`config.mk`:
```
export PLATFORM = asap7
export DESIGN_NAME = alu_issue_ctrl_flat
export DESIGN_NICKNAME = d
export VERILOG_FILES = /design/src/rtl/alu_issue_ctrl_if.sv /design/src/rtl/alu_issue_ctrl.sv /design/src/flat_wrapper.sv
export SDC_FILE = /design/constraint.sdc
export NUM_CORES = 1
export LEC_CHECK = 0
export ABC_AREA = 1
export BUFFER_PORTS_ARGS = -buffer_cell BUFx2_ASAP7_75t_R
export CORE_ASPECT_RATIO = 1.75
export CORE_MARGIN = 1.2
export CORE_UTILIZATION = 50
export CORNER = BC
export CTS_BUF_LIST = BUFx4_ASAP7_75t_R
export CTS_CLUSTER_DIAMETER = 20
export CTS_CLUSTER_SIZE = 28
export DETAILED_ROUTE_END_ITERATION = 16
export PLACE_DENSITY = 0.88
export SLEW_MARGIN = 20
export SYNTH_ARGS = -nofsm -noshare
export SYNTH_HDL_FRONTEND = slang
export SYNTH_SLANG_ARGS = --single-unit
```
`constraint.sdc`:
```
# times in ps, capacitances in fF
create_clock -name clk -period 160 [get_ports clk]
set_input_delay 8 -clock clk [delete_from_list [all_inputs] [get_ports clk]]
set_output_delay 8 -clock clk [all_outputs]
set_load 5 [all_outputs]
```
`src/rtl/alu_issue_ctrl_if.sv`:
```
// Bundle between alu_issue_ctrl, its upstream instruction source and the ALU.
// Handshake: an instruction transfers on a rising edge where instr_valid and instr_ready are both high.
interface alu_issue_ctrl_if;
    logic        instr_valid;
    logic        instr_ready;
    logic [12:0] instr;
    logic [3:0]  alu_a;
    logic [3:0]  alu_b;
    logic [2:0]  alu_opcode;
    logic [3:0]  alu_result;
    logic        alu_carry;
    logic        alu_zero;
    logic        done_valid;
    logic [3:0]  done_result;
    logic        done_illegal;

    modport master (
        output instr_valid, instr, alu_result, alu_carry, alu_zero,
        input  instr_ready, alu_a, alu_b, alu_opcode, done_valid, done_result, done_illegal
    );

    modport slave (
        input  instr_valid, instr, alu_result, alu_carry, alu_zero,
        output instr_ready, alu_a, alu_b, alu_opcode, done_valid, done_result, done_illegal
    );
endinterface

```
`src/rtl/alu_issue_ctrl.sv`:
```
// Three-cycle issue/writeback sequencer around a combinational 4-bit ALU,
// with a 4x4 register file, carry/zero flags and a completion counter.
module alu_issue_ctrl (
    input  logic              clk,
    input  logic              rst,
    alu_issue_ctrl_if.slave   bus,
    input  logic [1:0]        dbg_sel,
    output logic [3:0]        dbg_data,
    output logic              carry_flag,
    output logic              zero_flag,
    output logic [7:0]        instr_count,
    output logic [1:0]        dbg_state
);

    typedef enum logic [1:0] {
        S_IDLE = 2'd0,
        S_EXEC = 2'd1,
        S_DONE = 2'd2
    } state_e;

    state_e      state_q, state_d;
    logic        ready_q, ready_d;
    logic [1:0]  rd_q, rd_d;
    logic [3:0]  imm_q, imm_d;
    logic [3:0]  alu_a_q, alu_a_d;
    logic [3:0]  alu_b_q, alu_b_d;
    logic [2:0]  alu_op_q, alu_op_d;
    logic        done_valid_q, done_valid_d;
    logic [3:0]  done_result_q, done_result_d;
    logic        done_illegal_q, done_illegal_d;
    logic        carry_q, carry_d;
    logic        zero_q, zero_d;
    logic [7:0]  count_q, count_d;
    logic [3:0]  regs_q [4];
    logic [3:0]  regs_d [4];

    logic op_is_alu;
    logic op_is_ldi;

    // The opcode register doubles as the latched op field of the instruction.
    assign op_is_alu = (alu_op_q <= 3'd4);
    assign op_is_ldi = (alu_op_q == 3'b111);

    always_comb begin
        state_d        = state_q;
        ready_d        = ready_q;
        rd_d           = rd_q;
        imm_d          = imm_q;
        alu_a_d        = alu_a_q;
        alu_b_d        = alu_b_q;
        alu_op_d       = alu_op_q;
        done_valid_d   = 1'b0;
        done_result_d  = done_result_q;
        done_illegal_d = done_illegal_q;
        carry_d        = carry_q;
        zero_d         = zero_q;
        count_d        = count_q;
        regs_d         = regs_q;

        case (state_q)
            S_IDLE: begin
                ready_d = 1'b1;
                if (bus.instr_valid && ready_q) begin
                    rd_d     = bus.instr[9:8];
                    imm_d    = bus.instr[3:0];
                    alu_a_d  = regs_q[bus.instr[7:6]];
                    alu_b_d  = regs_q[bus.instr[5:4]];
                    alu_op_d = bus.instr[12:10];
                    ready_d  = 1'b0;
                    state_d  = S_EXEC;
                end
            end
            S_EXEC: begin
                done_valid_d   = 1'b1;
                done_illegal_d = 1'b0;
                state_d        = S_DONE;
                if (op_is_alu) begin
                    regs_d[rd_q]  = bus.alu_result;
                    carry_d       = bus.alu_carry;
                    zero_d        = bus.alu_zero;
                    done_result_d = bus.alu_result;
                end else if (op_is_ldi) begin
                    regs_d[rd_q]  = imm_q;
                    done_result_d = imm_q;
                end else begin
                    done_illegal_d = 1'b1;
                    done_result_d  = 4'd0;
                end
            end
            S_DONE: begin
                count_d = count_q + 8'd1;
                ready_d = 1'b1;
                state_d = S_IDLE;
            end
            default: begin
                ready_d = 1'b1;
                state_d = S_IDLE;
            end
        endcase
    end

    always_ff @(posedge clk) begin
        if (rst) begin
            state_q        <= S_IDLE;
            ready_q        <= 1'b1;
            rd_q           <= 2'd0;
            imm_q          <= 4'd0;
            alu_a_q        <= 4'd0;
            alu_b_q        <= 4'd0;
            alu_op_q       <= 3'd0;
            done_valid_q   <= 1'b0;
            done_result_q  <= 4'd0;
            done_illegal_q <= 1'b0;
            carry_q        <= 1'b0;
            zero_q         <= 1'b0;
            count_q        <= 8'd0;
            regs_q         <= '{default: 4'd0};
        end else begin
            state_q        <= state_d;
            ready_q        <= ready_d;
            rd_q           <= rd_d;
            imm_q          <= imm_d;
            alu_a_q        <= alu_a_d;
            alu_b_q        <= alu_b_d;
            alu_op_q       <= alu_op_d;
            done_valid_q   <= done_valid_d;
            done_result_q  <= done_result_d;
            done_illegal_q <= done_illegal_d;
            carry_q        <= carry_d;
            zero_q         <= zero_d;
            count_q        <= count_d;
            regs_q         <= regs_d;
        end
    end

    assign bus.instr_ready  = ready_q;
    assign bus.alu_a        = alu_a_q;
    assign bus.alu_b        = alu_b_q;
    assign bus.alu_opcode   = alu_op_q;
    assign bus.done_valid   = done_valid_q;
    assign bus.done_result  = done_result_q;
    assign bus.done_illegal = done_illegal_q;
    assign carry_flag       = carry_q;
    assign zero_flag        = zero_q;
    assign instr_count      = count_q;
    assign dbg_data         = regs_q[dbg_sel];
    assign dbg_state        = state_q;

endmodule

```
`src/flat_wrapper.sv`:
```
// flat-port wrapper written by rule: the top's interface ports become plain ports
module alu_issue_ctrl_flat 
  (clk, rst, dbg_sel, dbg_data, carry_flag, zero_flag, instr_count, dbg_state, bus_instr_valid, bus_instr, bus_alu_result, bus_alu_carry, bus_alu_zero, bus_instr_ready, bus_alu_a, bus_alu_b, bus_alu_opcode, bus_done_valid, bus_done_result, bus_done_illegal);
  alu_issue_ctrl_if bus_i ();
  input  logic clk;
  input  logic rst;
  input  logic [1:0] dbg_sel;
  output logic [3:0] dbg_data;
  output logic carry_flag;
  output logic zero_flag;
  output logic [7:0] instr_count;
  output logic [1:0] dbg_state;
  input wire logic [$bits(bus_i.instr_valid)-1:0] bus_instr_valid;
  input wire logic [$bits(bus_i.instr)-1:0] bus_instr;
  input wire logic [$bits(bus_i.alu_result)-1:0] bus_alu_result;
  input wire logic [$bits(bus_i.alu_carry)-1:0] bus_alu_carry;
  input wire logic [$bits(bus_i.alu_zero)-1:0] bus_alu_zero;
  output wire logic [$bits(bus_i.instr_ready)-1:0] bus_instr_ready;
  output wire logic [$bits(bus_i.alu_a)-1:0] bus_alu_a;
  output wire logic [$bits(bus_i.alu_b)-1:0] bus_alu_b;
  output wire logic [$bits(bus_i.alu_opcode)-1:0] bus_alu_opcode;
  output wire logic [$bits(bus_i.done_valid)-1:0] bus_done_valid;
  output wire logic [$bits(bus_i.done_result)-1:0] bus_done_result;
  output wire logic [$bits(bus_i.done_illegal)-1:0] bus_done_illegal;
  assign bus_i.instr_valid = bus_instr_valid;
  assign bus_i.instr = bus_instr;
  assign bus_i.alu_result = bus_alu_result;
  assign bus_i.alu_carry = bus_alu_carry;
  assign bus_i.alu_zero = bus_alu_zero;
  assign bus_instr_ready = bus_i.instr_ready;
  assign bus_alu_a = bus_i.alu_a;
  assign bus_alu_b = bus_i.alu_b;
  assign bus_alu_opcode = bus_i.alu_opcode;
  assign bus_done_valid = bus_i.done_valid;
  assign bus_done_result = bus_i.done_result;
  assign bus_done_illegal = bus_i.done_illegal;
  alu_issue_ctrl u_core (.clk(clk), .rst(rst), .bus(bus_i), .dbg_sel(dbg_sel), .dbg_data(dbg_data), .carry_flag(carry_flag), .zero_flag(zero_flag), .instr_count(instr_count), .dbg_state(dbg_state));
endmodule
```
==> results by group, run 1 <==
Outcome
  • Status: complete, but fails checks
  • Failing checks: setup timing

Yosys
  • Synth warn: 1
  • Mapped Cells: 385
  • Syn_area_per_cell: 0.117 um2
  • Net Count, Synth: 409
  • Register bit total from synthesis: 52
  • Sequential element share of the synthesized area: 0.336
  • Area leader, netlist: DFFHQNx1
  • Top cells by area, synth: DFFHQNx1, AOI21x1, AO21x1
  • Cell Area, Synth: 45.2 um2
  • Synth cell types: 22
  • Yosys top cell area share: 0.336

Timing
  • Hold slack: 1.87 ps
  • Fmax: 6200 MHz
  • Slew Viols, Final: 0
  • Final worst setup slack: -1.42 ps
  • Final Hold Vio Count: 0
  • Part of the cycle the worst path needs: 1.01
  • Max_slew headroom: 0.811
  • Skew final: 2.92 ps
  • Worst Tran Pin Value: 60.5 ps
  • Endpoints failing setup: 1
  • Min Tclk post-route: 161 ps
  • RSZ-0062 raised after global routing: true

Global route
  • Largest net degree at the start of global routing: 34
  • GRT Util Overall: 0.0854
  • GR Util M3: 0.210
  • Vias in the first global route: 3621
  • M2 usage: 0.133
  • M4 GRT Util: 0.0215
  • Global route hottest layer: M3
  • First-pass GRT wire length: 1580 um
  • GRT overflow: 0

Placement
  • Placer Congestion: 0.516
  • Post-DP HPWL: 716 um
  • I/O Buffers: 57

Route
  • Pre-antenna DRT Iters: 3
  • Total number of vias: 3534
  • Antenna-violating nets left: 0
  • Wirelength per Cell: 1.58 um
  • DRT Wirelength: 949 um
  • Vias per cell: 5.87
  • Initial DRC count: 80
  • DRC viols: 0

Floorplanning
  • Die width: 9.59 um
  • Rows: 46
  • Die area: 144 um2
  • Initial Util: 0.510
  • Io pins: 58
  • Chip height: 15.0 um
  • Core area: 88.5 um2

Clock network
  • CTS root buffer: BUFx4
  • Clk pin slew, worst setup/hold paths: 21 ps
  • CTS sink cnt: 52
  • Number of H-tree levels: 2
  • Skew-Pair Late Insertion Delay: 45 ps
  • Inserted Clock Buffers: 5
  • Clk buf depth: 2
  • TritonCTS clock tree: done

Layout
  • Fin util: 0.656
  • Final net count: 533
  • Most common cell after layout, fill and taps aside: BUFx2
  • Filler cells: 457
  • Ant diodes: 0
  • Share of layout cells above drive strength 1: 0.343
  • Layout area overhead: 28.6%
  • Commonest cells after routing, fill and taps aside: BUFx2, INVx1, AO21x1

Power and ir drop
  • Int Pwr: 768 uW
  • Gate power share: 0.310
  • Leak pwr: 34.9 nW
  • Pwr/cell area: 19800 nW/um2
  • Reg power frac: 0.469
  • Clock power frac: 0.221
  • Switching pwr: 383 uW
  • VDD IR max: 0.00535 V
  • Switching Share: 0.333

Worst setup path
  • Worst-path maximum fanout: 4
  • Type of the worst setup path: register to output port
  • Crit path launch type: register
  • Critical Path Sink Type: output port
  • Worst path arrival time: 153 ps
  • Reg2Reg Depth: 7
  • WP data required: 152 ps

Min path
  • Hold Path Class: primary input to register
  • Hold Path Stages: 5

Run
  • Maxcap violations: 0
## metal layers
layer / wire length, um / part of all wire
M7: 0 / 0
M2: 272 / 0.29
M6: 0 / 0
M4: 53 / 0.056
M5: 54 / 0.057
M3: 570 / 0.60
## timing repair
item,in CTS,in global routing
hold buffers,43,0
resized for setup,5,8
hold endpoints to repair,40,0
pin swaps,3,9
gates cloned,0,1
setup buffers,9,4
endpoints found under the setup margin,8,26
## critical path, cell delays in order, from the launching register on
cell,delay (ps)
DFFHQNx1,48
AO21x1,19
AO21x1,17
NAND2x1,8
BUFx3,17
## power by group through the flow
stage	Combinational (mW)	Sequential, mW	Clock (mW)
after floorplan	0.255	0.557	0
after global placement	0.313	0.560	0
after detailed placement	0.317	0.561	0
after CTS	0.348	0.539	0.255
after global routing	0.371	0.541	0.267
final	0.357	0.539	0.254
## logic make-up (layout without fill, tap and decap cells)
logic type / Yosys count / count (layout) / synth area share
flip-flops: 52 / 52 / 0.336
AND/OR/NAND/NOR: 88 / 88 / 0.188
AO/OA/AOI/OAI: 162 / 162 / 0.377
buffers and inverters: 83 / 208 / 0.100
## through the flow
step                      power, mW  setup WS, ps  cells  cell area (um2)  TNS (ps)
after floorplan               0.812         -12.5    385             45.5      -111
after detailed placement      0.877        -0.229    537             52.7    -0.539
final                          1.15         -1.42    602             58.1     -1.42
after CTS                      1.14         -1.10    597             57.4     -1.10
after global routing           1.18         -5.40    602             58.1     -17.7
after global placement        0.873          1.96    537             52.7         0
## cells in the mapped netlist
master and count:
INVx1 62, NAND3x1 3, BUFx2 10, NAND2x2 4, OAI21x1 35, OA21x2 15
AND3x1 4, DFFHQNx1 52, NOR3x1 2, INVx2 2, AND2x2 3, NOR2x2 1
BUFx4f 2, AND3x4 1, BUFx3 3, NOR2x1 34, AO21x1 57, AOI21x1 55
BUFx6f 2, INVx4 2, NAND2x1 35, AND4x1 1
## worst paths after layout
path	end	start	slack, ps
min reg2reg	u_core.instr_count[5]	u_core.instr_count[5]	38
max reg2reg	u_core.regs_q[5]	u_core.dbg_state[1]	3
max	dbg_data[1]	u_core.regs_q[13]	-1
min	u_core.bus.done_result[1]	bus_alu_result[1]	2
## sequential cells by signal (all words and copies together), names as in the netlist
register,count
u_core.regs_q,16
u_core.carry_flag,1
u_core.bus.done_illegal,1
u_core.rd_q,2
u_core.bus.done_valid,1
u_core.zero_flag,1
u_core.instr_count,8
u_core.bus.alu_b,4
u_core.bus.instr_ready,1
u_core.bus.done_result,4
u_core.imm_q,4
u_core.bus.alu_a,4
u_core.bus.alu_opcode,3
u_core.dbg_state,2
## cell type report
type | count | area [um2] | share of cell area
flip-flops and latches | 52 | 15.2 | 0.261
clock buffers | 6 | 0.612 | 0.0105
multi-input cells | 250 | 25.6 | 0.441
inverters | 66 | 3.05 | 0.0524
repair buffers | 134 | 10.8 | 0.186
well taps | 92 | 2.68 | 0.0462
clock inverters | 2 | 0.131 | 0.00226
Power figures use the tool's default switching activity.
==> inputs of run 2 (changes only) <==
Settings changed: CTS_BUF_LIST BUFx4_ASAP7_75t_R to BUFx8_ASAP7_75t_R BUFx16f_ASAP7_75t_R.
==> results by group, run 2 (synthesized netlist as in run 1, its figures left out) <==
Layout
  • Filler cells: 474
  • Layout area overhead: 24.8%
  • Max reg flops: 16
  • Final net count: 509
  • Commonest cells after routing, fill and taps aside: BUFx2, INVx1, AO21x1
  • Ant diodes: 0
  • Reg with most FFs: u_core.regs_q
  • Share of layout cells above drive strength 1: 0.309
  • Most common cell after layout, fill and taps aside: BUFx2
  • Fin area: 56.4 um2

Power and ir drop
  • Pwr/cell area: 21100 nW/um2
  • VDD IR max: 0.00750 V
  • Power Total: 1.19 mW
  • Leak pwr: 33.3 nW

Floorplanning
  • Die area: 144 um2
  • Io pins: 58
  • Chip height: 15.0 um
  • Initial Util: 0.510
  • Rows: 46
  • Core area: 88.5 um2
  • Die width: 9.59 um

Worst setup path
  • Worst path arrival time: 148 ps
  • Type of the worst setup path: register to output port
  • R2r setup slk: 4 ps
  • R2r startpoint: u_core.dbg_state[1]
  • CP max stage delay: 51 ps
  • Crit path launch type: register
  • Crit path max-delay cell type: DFFHQNx2
  • CP Cell Sequence: BUFx6f > BUFx4f > INVx1 > BUFx3
  • WP data required: 152 ps
  • Critical Path Sink Type: output port
  • CP Launch Point: u_core.bus.alu_opcode[2]
  • Worst-path maximum fanout: 5

Global route
  • GRT overflow: 0
  • GRT Util Overall: 0.0821
  • Vias in the first global route: 3502
  • First-pass GRT wire length: 1520 um
  • Largest net degree at the start of global routing: 34

Route
  • Wirelength per Cell: 1.58 um
  • Initial DRC count: 64
  • Antenna-violating nets left: 0
  • Total number of vias: 3425
  • Pre-antenna DRT Iters: 4
  • Vias per cell: 5.93
  • DRC viols: 0
  • DRT Wirelength: 914 um

Placement
  • Post-DP HPWL: 716 um
  • Placer Congestion: 0.516
  • Placed cell area: 52.7 um2
  • I/O Buffers: 57

Clock network
  • CTS root buffer: BUFx8
  • Clk buf depth: 2
  • Skew-Pair Late Insertion Delay: 38 ps
  • CTS sink cnt: 52
  • TritonCTS clock tree: done
  • Number of H-tree levels: 2
  • Inserted Clock Buffers: 5
  • Clk pin slew, worst setup/hold paths: 15 ps

Min path
  • Hold Path Class: primary input to register
  • HP Start: bus_instr[7]

Timing
  • Skew final: 2.58 ps
  • Fmax: 6400 MHz
  • Max_slew headroom: 0.809
  • RSZ-0062 raised after global routing: false
  • Part of the cycle the worst path needs: 0.976
  • Min Tclk post-route: 156 ps
  • Endpoints failing setup: 0
  • Worst Tran Pin Value: 61.2 ps
  • Slew Viols, Final: 0
  • Final setup TNS: 0 ps
  • Final Hold Vio Count: 0
  • Hold slack: 2.10 ps

Outcome
  • Status: completed

Run
  • Maxcap violations: 0
[run 2: changes by cell type in the layout (fill, tap and decap cells not counted), sizes merged]
| cell | previous run | this run |
|---|---|---|
| BUF | 140 | 115 |
| INV | 68 | 69 |
[run 2: area by class of cell]
cell class | count | area (um2) | area share
clock inverters | 3 | 0.175 | 0.00310
multi-input cells | 250 | 25.6 | 0.453
repair buffers | 110 | 8.82 | 0.156
flip-flops and latches | 52 | 15.2 | 0.270
clock buffers | 5 | 0.875 | 0.0155
inverters | 66 | 3.05 | 0.0541
well taps | 92 | 2.68 | 0.0476
[run 2: per-layer routing]
layer / vias up / routed length (um) / share of wire / global-route usage
M7: - / 0 / 0 / 0
M6: 0 / 0 / 0 / 0
M5: 0 / 49 / 0.054 / 0.0346
M4: 54 / 57 / 0.062 / 0.0189
M3: 153 / 551 / 0.60 / 0.205
M2: 1773 / 255 / 0.28 / 0.130
M1: 1445 / - / - / -
[run 2: worst paths after layout]
kind | endpoint | cells after the start
hold reg to reg | u_core.zero_flag | 1
hold / removal | u_core.bus.alu_a[2] | 4
setup / recovery | bus_alu_opcode[2] | 4
setup reg to reg | u_core.regs_q[15] | 6
[run 2: per-stage QoR]
stage	std cells	setup WS (ps)	utilization
after floorplan	385	-12.5	-
after global placement	537	1.96	0.595
after detailed placement	537	-0.229	0.595
after CTS	575	0.359	0.632
after global routing	578	0.149	0.637
final	578	3.83	0.637
[run 2: where the power goes]
part	leakage [nW]	switching [mW]	internal, mW
clock	0.859	0.162	0.149
sequential	8.60	0.0182	0.527
combinational	23.8	0.201	0.134
total	33.3	0.381	0.810
[run 2: worst max-delay path: cells and delay by family (launching register included)]
family | cells | cell delay (ps)
buffers and inverters | 4 | 57
flip-flops | 1 | 51
[run 2: repair_timing]
| action | CTS | global route |
|---|---|---|
| gates resized for setup | 0 | 6 |
| hold buffers | 26 | 0 |
| endpoints found under the hold margin | 15 | 0 |
| pin swaps | 0 | 1 |
| gates cloned | 0 | 0 |
| setup buffers | 4 | 3 |
| setup endpoints to repair | 4 | 31 |
==> inputs of run 3 (changes only) <==
Settings changed: CORE_UTILIZATION 50 to 52, PLACE_DENSITY 0.88 to 0.91.
==> results by group, run 3 (synthesized netlist as in run 1, its figures left out) <==
Outcome
  • Status: completed

Power and ir drop
  • Clock power frac: 0.266
  • Reg power frac: 0.455
  • Switching Share: 0.322
  • Gate power share: 0.279
  • Leak pwr: 33.5 nW
  • Switching pwr: 385 uW
  • VDD IR max: 0.00698 V
  • Pwr/cell area: 21200 nW/um2
  • Power Total: 1.20 mW
  • Int Pwr: 811 uW

Layout
  • Ant diodes: 0
  • Layout area overhead: 24.9%
  • Max reg flops: 16
  • Reg with most FFs: u_core.regs_q
  • Fin cells: 578
  • Fin util: 0.667
  • Final net count: 511
  • Share of layout cells above drive strength 1: 0.309
  • Fin area: 56.4 um2
  • Register area: 15.2 um2
  • Commonest cells after routing, fill and taps aside: BUFx2, INVx1, AO21x1
  • Most common cell after layout, fill and taps aside: BUFx2
  • Multi-input gate area: 25.6 um2
  • Filler cells: 408

Route
  • WL M4: 47 um
  • Pre-antenna DRT Iters: 2
  • DRT Wirelength: 879 um
  • Initial DRC count: 33
  • Total number of vias: 3414
  • DRC viols: 0
  • Vias per cell: 5.91
  • Wirelength per Cell: 1.52 um
  • Antenna-violating nets left: 0
  • M2 wire length: 254 um
  • M3 Wirelength: 517 um

Worst setup path
  • Critical Path Sink Type: register
  • Reg2Reg Depth: 5
  • Crit path launch type: register
  • Worst-path maximum fanout: 5
  • Type of the worst setup path: register to register
  • WP data required: 185 ps
  • Worst path arrival time: 182 ps

Global route
  • GR Util M3: 0.195
  • M2 usage: 0.130
  • GRT Util Overall: 0.0805
  • Global route hottest layer: M3
  • Vias in the first global route: 3387
  • M4 GRT Util: 0.0180
  • First-pass GRT wire length: 1440 um
  • GRT overflow: 0
  • Largest net degree at the start of global routing: 34

Floorplanning
  • Die width: 9.45 um
  • Rows: 45
  • Die area: 139 um2
  • Io pins: 58
  • Chip height: 14.7 um
  • Core area: 84.6 um2
  • Initial Util: 0.534

Timing
  • Final setup TNS: 0 ps
  • Endpoints failing setup: 0
  • Worst Tran Pin Value: 59.7 ps
  • Part of the cycle the worst path needs: 0.981
  • Min Tclk post-route: 157 ps
  • Max_slew headroom: 0.814
  • Slew Viols, Final: 0
  • Final Hold Vio Count: 0
  • Final worst setup slack: 3.09 ps
  • Hold slack: 3.32 ps
  • Skew final: 3.24 ps
  • RSZ-0062 raised after global routing: true
  • Fmax: 6370 MHz

Placement
  • Placed cell area: 52.8 um2
  • Placer Congestion: 0.535
  • Worst slack, placed: 2.77 ps
  • I/O Buffers: 57
  • Post-DP HPWL: 689 um
  • Placed Instances: 536

Min path
  • Hold Path Stages: 4
  • Hold Path Class: primary input to register

Clock network
  • CTS root buffer: BUFx8
  • Skew-Pair Late Insertion Delay: 38 ps
  • Clk buf depth: 2
  • Clk pin slew, worst setup/hold paths: 15 ps
  • Number of H-tree levels: 2
  • TritonCTS clock tree: done
  • CTS sink cnt: 52
  • Inserted Clock Buffers: 5

Run
  • Maxcap violations: 0
-- run 3: changes by cell type in the layout (fill, tap and decap cells not counted), sizes merged --
| cell | delta |
|---|---|
| BUF | +2 |
-- run 3: path summary, 6_finish.rpt --
kind,from,end,slack (ps)
worst max-delay path,u_core.dbg_state[0],u_core.regs_q[5],3
worst min register to register,u_core.instr_count[5],u_core.instr_count[5],37
worst max register to register,u_core.dbg_state[0],u_core.regs_q[5],3
worst min-delay path,bus_instr[5],u_core.bus.alu_b[1],3
-- run 3: metal layers --
metal / up-vias / part of all wire
M1: 1449 / -
M2: 1770 / 0.29
M3: 145 / 0.59
M4: 50 / 0.053
M5: 0 / 0.067
M6: 0 / 0
M7: - / 0
-- run 3: repair_timing --
item | in CTS | in global routing
gates resized for setup | 0 | 2
hold buffers | 26 | 0
setup buffers | 3 | 5
endpoints found under the hold margin | 15 | 0
setup endpoints to repair | 3 | 23
pin swaps | 0 | 2
-- run 3: power groups by stage --
stage          logic (mW)  registers, mW  clock network (mW)
6_report            0.334          0.544               0.318
5_1_grt             0.349          0.545               0.329
4_1_cts             0.331          0.545               0.320
3_5_place_dp        0.317          0.561                   0
3_3_place_gp        0.314          0.560                   0
2_1_floorplan       0.255          0.557                   0
-- run 3: area by class of cell --
cell class	instances	area share
tap	90	0.0465
sequential	52	0.269
clock buffer	5	0.0155
timing repair buffer	112	0.159
inverter	66	0.0540
clock inverter	3	0.00336
multi-input combinational	250	0.453
-- run 3: worst max-delay path, stage by stage, from the launching register on --
cell and delay, ps:
DFFHQNx2 54, NOR2x2 16, OAI21x1 23, AOI21x1 25, NAND2x1 14, AOI21x1 11
